--- config.mk ---
export PLATFORM = asap7
export DESIGN_NAME = uart_rx_shifter
export DESIGN_NICKNAME = d
export VERILOG_FILES = /design/src/rtl/uart_rx_shifter.sv
export SDC_FILE = /design/constraint.sdc
export NUM_CORES = 1
export LEC_CHECK = 0
export BUFFER_PORTS_ARGS = -buffer_cell BUFx2_ASAP7_75t_R
export CORE_UTILIZATION = 55
export CORNER = BC
export CTS_CLUSTER_SIZE = 12
export DETAILED_ROUTE_END_ITERATION = 8
export PLACE_DENSITY = 0.73
export SYNTH_ARGS = -nofsm -noshare
export SYNTH_HDL_FRONTEND = slang
export SYNTH_SLANG_ARGS = --single-unit
--- constraint.sdc ---
# times in ps, capacitances in fF
create_clock -name clk -period 240 [get_ports clk]
set_input_delay 24 -clock clk [delete_from_list [all_inputs] [get_ports clk]]
set_output_delay 24 -clock clk [all_outputs]
set_load 1 [all_outputs]
--- src/rtl/uart_rx_shifter.sv ---
// UART receive shifter: synchronises rxd, validates the start bit on the
// oversampling tick and assembles data, optional parity and stop into frame results.
module uart_rx_shifter #(
    parameter int OVERSAMPLE  = 16,
    parameter int SYNC_STAGES = 2
) (
    input  logic       clk,
    input  logic       rst,
    input  logic       baud_tick,
    input  logic       rxd,
    input  logic [1:0] wls,
    input  logic       pen,
    output logic [7:0] rsr_data,
    output logic       received_parity,
    output logic       rx_done,
    output logic       framing_error,
    output logic       break_detect,
    output logic       rx_busy
);
    localparam int CW = $clog2(OVERSAMPLE);
    localparam logic [CW-1:0] HALF_M1 = CW'(OVERSAMPLE / 2 - 1);
    localparam logic [CW-1:0] FULL_M1 = CW'(OVERSAMPLE - 1);

    typedef enum logic [2:0] {IDLE, START, DATA, PARITY, STOP} state_t;

    state_t                 state;
    logic [SYNC_STAGES-1:0] sync_q;
    logic                   rxd_s;
    logic [CW-1:0]          tick_cnt;
    logic [2:0]             bit_idx;
    logic [7:0]             shift;
    logic                   par_q;
    logic                   seen_one;
    logic [1:0]             wls_q;
    logic                   pen_q;
    logic                   armed;
    logic                   last_bit;

    always_ff @(posedge clk or posedge rst) begin
        if (rst) sync_q <= '1;
        else     sync_q <= {sync_q[SYNC_STAGES-2:0], rxd};
    end
    assign rxd_s = sync_q[SYNC_STAGES-1];

    // Last data index is word length - 1, i.e. wls + 4.
    assign last_bit = (bit_idx == ({1'b0, wls_q} + 3'd4));

    always_ff @(posedge clk or posedge rst) begin
        if (rst) begin
            state           <= IDLE;
            tick_cnt        <= '0;
            bit_idx         <= '0;
            shift           <= '0;
            par_q           <= 1'b0;
            seen_one        <= 1'b0;
            wls_q           <= '0;
            pen_q           <= 1'b0;
            armed           <= 1'b1;
            rsr_data        <= '0;
            received_parity <= 1'b0;
            rx_done         <= 1'b0;
            framing_error   <= 1'b0;
            break_detect    <= 1'b0;
            rx_busy         <= 1'b0;
        end else begin
            rx_done <= 1'b0;
            if (baud_tick) begin
                case (state)
                    IDLE: begin
                        if (rxd_s) armed <= 1'b1;
                        else if (armed) begin
                            state    <= START;
                            tick_cnt <= '0;
                        end
                    end
                    START: begin
                        if (tick_cnt == HALF_M1) begin
                            if (rxd_s) state <= IDLE;
                            else begin
                                wls_q    <= wls;
                                pen_q    <= pen;
                                rx_busy  <= 1'b1;
                                shift    <= '0;
                                par_q    <= 1'b0;
                                seen_one <= 1'b0;
                                bit_idx  <= '0;
                                tick_cnt <= '0;
                                state    <= DATA;
                            end
                        end else tick_cnt <= tick_cnt + CW'(1);
                    end
                    DATA: begin
                        if (tick_cnt == FULL_M1) begin
                            tick_cnt       <= '0;
                            shift[bit_idx] <= rxd_s;
                            seen_one       <= seen_one | rxd_s;
                            bit_idx        <= bit_idx + 3'd1;
                            if (last_bit) state <= pen_q ? PARITY : STOP;
                        end else tick_cnt <= tick_cnt + CW'(1);
                    end
                    PARITY: begin
                        if (tick_cnt == FULL_M1) begin
                            tick_cnt <= '0;
                            par_q    <= rxd_s;
                            seen_one <= seen_one | rxd_s;
                            state    <= STOP;
                        end else tick_cnt <= tick_cnt + CW'(1);
                    end
                    STOP: begin
                        if (tick_cnt == FULL_M1) begin
                            tick_cnt        <= '0;
                            rsr_data        <= shift;
                            received_parity <= par_q & pen_q;
                            framing_error   <= ~rxd_s;
                            break_detect    <= ~seen_one & ~rxd_s;
                            rx_done         <= 1'b1;
                            rx_busy         <= 1'b0;
                            // A low stop bit leaves the receiver disarmed until the line idles high.
                            armed           <= rxd_s;
                            state           <= IDLE;
                        end else tick_cnt <= tick_cnt + CW'(1);
                    end
                    default: state <= IDLE;
                endcase
            end
        end
    end
endmodule

==> run_results.csv, run 1 <==
group,metric,value,unit
floorplan,initial_core_util,0.5679,
routing,wire_per_inst,1.365,um
synth,ys_warn_count,1,
routing,antenna_left,0,
power,p_total,1.037,mW
run,max_cap_viol_count,0,
synth,synthArstFlopShare,1.000,
timing,tns,0,ps
clocking,worstSkewPairLatency,39,ps
setup_path,r2r-end,"shift[3]",
clocking,cts_buffer_depth,2,
min_path,hp-start,"rxd",
clocking,clk_pin_slew,27,ps
place,place_inst,326,
timing,clock_skew,3.345,ps
power,ir_worst_vdd,0.005052,V
timing,post-route-period-util,0.9157,
synth,ys_seq_area_frac,0.4792,
clocking,cts.sinks,39,
clocking,h-tree-depth,2,
finish,insertedDiodeCount,0,
timing,slew_violations,0,
routing,via_count,2050,
global_route,grt_max_degree,40,
floorplan,rows,27,
synth,synth.avg_cell_area,0.1435,sq um
routing,first_pass_iters,3,
setup_path,arrival,246,ps
global_route,busiest_layer,"M2",
timing,whs,4.285,ps
timing,tightest_slew,70.99,ps
clocking,cts_tree,"built",
synth,yosys_most_used_dff,"DFFASRHQNx1",
global_route,grt_pass1_wl,788,um
min_path,hold_path_class,"in -> reg",
timing,clock.fmax,4550,MHz
setup_path,r2r_cells,5,
floorplan,die_h,9.489,um
timing,setup_viol,0,
global_route,grt_overflow_total,0,
global_route,grt_usage,0.06812,
setup_path,critPathLaunchType,"register",
power,p_per_area,28190,nW/um^2
global_route,grt_use_m3,0.1224,
place,place.gp.congestion,0.5316,
timing,slew_headroom,0.7782,
routing,viasPerCell,6.029,
finish,final_cell_mix,"DFFASRHQNx1 (39), TIEHIx1 (39), INVx1 (31), BUFx2 (30)",
place,place.detailed.hpwl,353.4,um
timing,final-hold-violation-count,0,
finish,nets,292,
run_status,status,"finished, final reports clean",
timing,setup_slack,20.24,ps
timing,period_minus_slack,219.8,ps
routing,drc_errors,0,
setup_path,timing.rr.start,"tick_cnt[3]",
synth,synth-seq-cells,39,
finish,syn2layout_area_growth,19.24,%
timing,rsz0062_at_grt,"no",
setup_path,cp-end-kind,"register",
place,place_ws,28.22,ps
synth,syn-cell-area,30.85,sq um
setup_path,cp.required,267,ps
floorplan,die_area,90.04,sq um
setup_path,crit_fanout,7,
min_path,holdPathEnd,"sync_q[0]",
setup_path,reg2reg_slack,20,ps
floorplan,io_pins,20,
clocking,cts_buffers,5,
global_route,use_m4,0.02618,
min_path,holdPathStages,3,
finish,layout-drive-gt1-share,0.3007,
global_route,use_m2,0.1665,
synth,ys_types,34,
place,portBuffers,19,
global_route,grt_pass1_vias,1766,
finish,stdcell_count,340,
clocking,cts_root_buffer,"BUFx2",
routing,totalWireLength,464,um
synth,synthCells,215,
power,power.leakage,18.76,nW
floorplan,chipWidth,9.489,um
setup_path,setup.worst_path.class,"reg -> reg",
routing,dr.first_iter.drc_count,72,
floorplan,core_area,54.33,sq um
Yosys cell counts (all sizes together) (4+ instances only):
library cell	number	area (sq um)
AND2	4	0.3499
INV	31	1.356
BUF	12	1.079
OR3	11	1.006
AO21	28	2.581
NOR2	8	0.6998
OAI21	9	1.050
NAND2	20	1.808
DFFASRHQN	39	14.78
AND4	5	0.5395
AOI21	13	1.516
OA21	15	1.531
flip-flops by register name, summed over array words and instances, names as in the netlist, 2 cells and up:
| signal | count |
|---|---|
| shift | 8 |
| wls_q | 2 |
| state | 3 |
| bit_idx | 3 |
| tick_cnt | 4 |
| rsr_data | 8 |
| sync_q | 2 |
how the worst max path moves through the flow:
stage,cells past startpoint,to,start
floorplan,5,shift[3],tick_cnt[1]
global placement,5,shift[1],tick_cnt[2]
detailed placement,5,shift[3],tick_cnt[3]
CTS,5,shift[3],tick_cnt[3]
global route,5,shift[3],tick_cnt[3]
finish,5,shift[3],tick_cnt[3]
layout make-up:
cell class | count | area (sq um)
Timing Repair Buffer | 37 | 2.931
Clock buffer | 7 | 0.7727
Fill cell | 307 | 17.54
Sequential cell | 39 | 14.78
Clock inverter | 1 | 0.07290
Tie cell | 39 | 1.706
Inverter | 31 | 1.356
Multi-Input combinational cell | 132 | 13.59
Tap cell | 54 | 1.575
per-layer routing:
metal  share of wire  wire length, um  up-vias
M1                 -                -      817
M7                 0                0        -
M4              0.11               50       10
M3              0.45              210      117
M6                 0                0        0
M5             0.019                9        0
M2              0.42              193     1106
metrics by stage:
step | utilization | area, sq um
global placement | 0.6535 | 35.50
finish | 0.6771 | 36.79
global route | 0.6771 | 36.79
CTS | 0.6758 | 36.71
detailed placement | 0.6535 | 35.50
floorplan | - | 32.51
worst max-delay path: stages, from the launching register on:
cell and delay (ps):
DFFASRHQNx1 56, OR4x2 42, OR3x1 23, AOI221x1 31, AND4x2 34, AO21x2 17
kinds of logic after synthesis:
logic type | synth area share
AO/OA/AOI/OAI | 0.2543
XOR/XNOR | 0.01560
buffers and inverters | 0.07892
flip-flops | 0.4792
other | 0.001418
AND/OR/NAND/NOR | 0.1706
where the power goes:
group          switching [mW]  internal (mW)  leakage [nW]
Sequential             0.0848          0.331          4.48
Combinational           0.235          0.226          13.6
Clock                  0.0819         0.0774         0.647
Total                   0.402          0.635          18.8
timing repair:
action                    CTS  global route
gates resized for setup     0             0
hold endpoints to repair    4             7
setup buffers               0             0
hold buffers                5             1
Power figures use the tool's default switching activity.
==> inputs of run 2 (changes only) <==
ABC_AREA = 1   (was default)
CELL_PAD_IN_SITES_DETAIL_PLACEMENT = 1   (was default)
CELL_PAD_IN_SITES_GLOBAL_PLACEMENT = 2   (was default)
CORE_UTILIZATION = 41   (was 55)
PLACE_DENSITY = 0.78   (was 0.73)
==> run_results.csv, run 2 <==
group,metric,value,unit
run_status,status,"finished, final reports clean",
timing,clock.fmax,4650,MHz
timing,rsz0062_at_grt,"no",
finish,final_cell_mix,"DFFASRHQNx1 (39), TIEHIx1 (39), INVx1 (36), BUFx2 (33), NOR2x1 (32)",
global_route,grt_max_degree,25,
timing,period_minus_slack,215.1,ps
setup_path,r2r_cells,6,
setup_path,arrival,244,ps
setup_path,timing.rr.start,"state[1]",
setup_path,crit_chain,"NAND2x2 > NOR2x1 > NAND2x1 > NOR2x2 > NOR2x1 > AO21x2",
run,max_cap_viol_count,0,
clocking,cts.sinks,39,
clocking,cts.repair.resized,0,
global_route,grt_usage,0.06047,
floorplan,die_area,133.7,sq um
power,p_total,0.9734,mW
setup_path,path_buf_inv,0,
timing,setup_slack,24.93,ps
timing,setup_viol,0,
finish,layout-drive-gt1-share,0.2952,
setup_path,cp.required,269,ps
place,postPlaceCellArea,41.52,sq um
clocking,cts_setup_buffers,0,
setup_path,cpMostUsedCell,"NOR2x1",
routing,viasPerCell,5.512,
clocking,cts_tree,"built",
synth,synth.avg_cell_area,0.1410,sq um
floorplan,chipWidth,11.56,um
routing,wire_per_inst,1.527,um
power,power.leakage,22.83,nW
place,place_ws,31.93,ps
min_path,holdPathStages,3,
global_route,use_m4,0.01843,
setup_path,crit_fanout,24,
min_path,holdPathEnd,"pen_q",
routing,via_count,2216,
synth,yosys_most_used_dff,"DFFASRHQNx1",
setup_path,cp_slowest_cell,"DFFASRHQNx1",
timing,slew_violations,0,
synth,ys_types,33,
global_route,grt_overflow_total,0,
synth,synth-seq-cells,39,
synth,yosys.area.top_type,"DFFASRHQNx1",
global_route,use_m2,0.1514,
routing,wl_m2,290,um
setup_path,critical_path.top_delay_family,"simple AND/OR/NAND/NOR gates",
finish,syn2layout_area_growth,14.19,%
setup_path,r2r-end,"rsr_data[7]",
global_route,grt_use_m3,0.1135,
synth,synthCells,266,
routing,antenna_left,0,
global_route,busiest_layer,"M2",
min_path,hold_path_class,"in -> reg",
setup_path,setup.worst_path.class,"reg -> reg",
routing,dr_wl_m3,282,um
place,place.detailed.hpwl,477.7,um
finish,fin_util,0.4768,
finish,insertedDiodeCount,0,
clocking,h-tree-depth,2,
synth,ys_seq_area_frac,0.3942,
place,place.gp.congestion,0.5386,
timing,tns,0,ps
clocking,cts_buffer_depth,2,
synth,syn-cell-area,37.50,sq um
finish,reg_top3,"rsr_data (8), shift (8), tick_cnt (4)",
timing,final-hold-violation-count,0,
timing,tightest_slew,86.54,ps
floorplan,core_area,89.81,sq um
setup_path,slowest_delay,72,ps
power,ir_worst_vdd,0.005868,V
synth,synth_top_area_share,0.3942,
synth,ys_warn_count,1,
setup_path,cp-end-kind,"register",
routing,drc_errors,0,
synth,synth_common_cells,"DFFASRHQNx1 (39), INVx1 (36), NOR2x1 (32), OAI21x1 (25), NAND2x1 (21)",
synth,synthArstFlopShare,1.000,
timing,clock_skew,3.995,ps
clocking,cts_buffers,5,
setup_path,critPathLaunchType,"register",
global_route,grt_pass1_vias,2118,
finish,nFillCells,609,
floorplan,io_pins,20,
clocking,worstSkewPairLatency,41,ps
timing,post-route-period-util,0.8961,
floorplan,initial_core_util,0.4175,
routing,dr.first_iter.drc_count,26,
synth,yosysMostFrequentCell,"DFFASRHQNx1",
floorplan,rows,35,
clocking,cts_root_buffer,"BUFx2",
place,portBuffers,19,
finish,nets,338,
timing,slew_headroom,0.7296,
setup_path,reg2reg_slack,25,ps
clocking,cts_hold_buf,7,
power,p_per_area,22730,nW/um^2
routing,first_pass_iters,2,
finish,design_area,42.82,sq um
routing,totalWireLength,614,um
floorplan,die_h,11.56,um
min_path,hp-start,"pen",
routing,wl_m4,30,um
clocking,clk_pin_slew,30,ps
global_route,grt_pass1_wl,1.039,mm
synth,synthTopCellsByArea,"DFFASRHQNx1 (39%), NAND2x2 (7.8%), OAI21x1 (7.8%), NOR2x1 (7.5%), NAND3x1 (5.6%)",
[run 2: changes by cell type after synthesis, sizes merged, moves of 9 or more]
cell and delta:
NOR2 +33, NAND2 +21, INV +17, OAI21 +16, OA21 -14, NAND3 +13, OR3 -11, AOI21 -9
[run 2: worst max path at each step]
stage	end	startpoint	depth (start not counted)	slack (ps)
after floorplan	state[0]	state[1]	8	48
after global placement	rsr_data[7]	state[1]	6	32
after detailed placement	rsr_data[7]	state[1]	6	32
after CTS	rsr_data[7]	state[1]	6	27
after global routing	rsr_data[7]	state[1]	6	16
final	rsr_data[7]	state[1]	6	25
[run 2: cells by family (layout without fill, tap and decap cells)]
kind of cell,Yosys count,in the layout,share of synthesized area
buf+inv,59,87,0.1023
simple gates,112,112,0.3414
compound gates,52,52,0.1481
other cells,1,39,0.001166
xor+xnor,3,3,0.01283
flops,39,39,0.3942
[run 2: metal layers]
metal,up-vias,share of wire
M7,-,0
M6,0,0
M5,0,0.016
M4,12,0.049
M3,62,0.46
M2,1235,0.47
M1,907,-
[run 2: area by class of cell]
type,count,area [sq um],share of cell area
clock inverter,3,0.2770,0.006469
inverter,48,2.508,0.05856
clock buffer,5,0.3645,0.008512
timing repair buffer,31,2.304,0.05380
multi-input combinational,167,18.84,0.4399
sequential,39,14.78,0.3452
tie,39,1.706,0.03984
tap,70,2.041,0.04767
[run 2: stage by stage]
stage | instances | hold WS, ps
after floorplan | 304 | 14.03
after CTS | 400 | 1.486
after detailed placement | 385 | 25.13
after global routing | 402 | 0.9004
after global placement | 385 | 25.07
final | 402 | 3.657
[run 2: report_power, final]
| group | leakage, nW | internal, mW | switching [mW] |
|---|---|---|---|
| combinational | 17.9 | 0.172 | 0.348 |
| clock | 0.429 | 0.0385 | 0.0956 |
| sequential | 4.50 | 0.244 | 0.0742 |
| total | 22.8 | 0.455 | 0.518 |
[run 2: tightest hold or removal path, cell delays in order]
cell and delay [ps]:
BUFx2 10, BUFx2 12, AO21x1 14
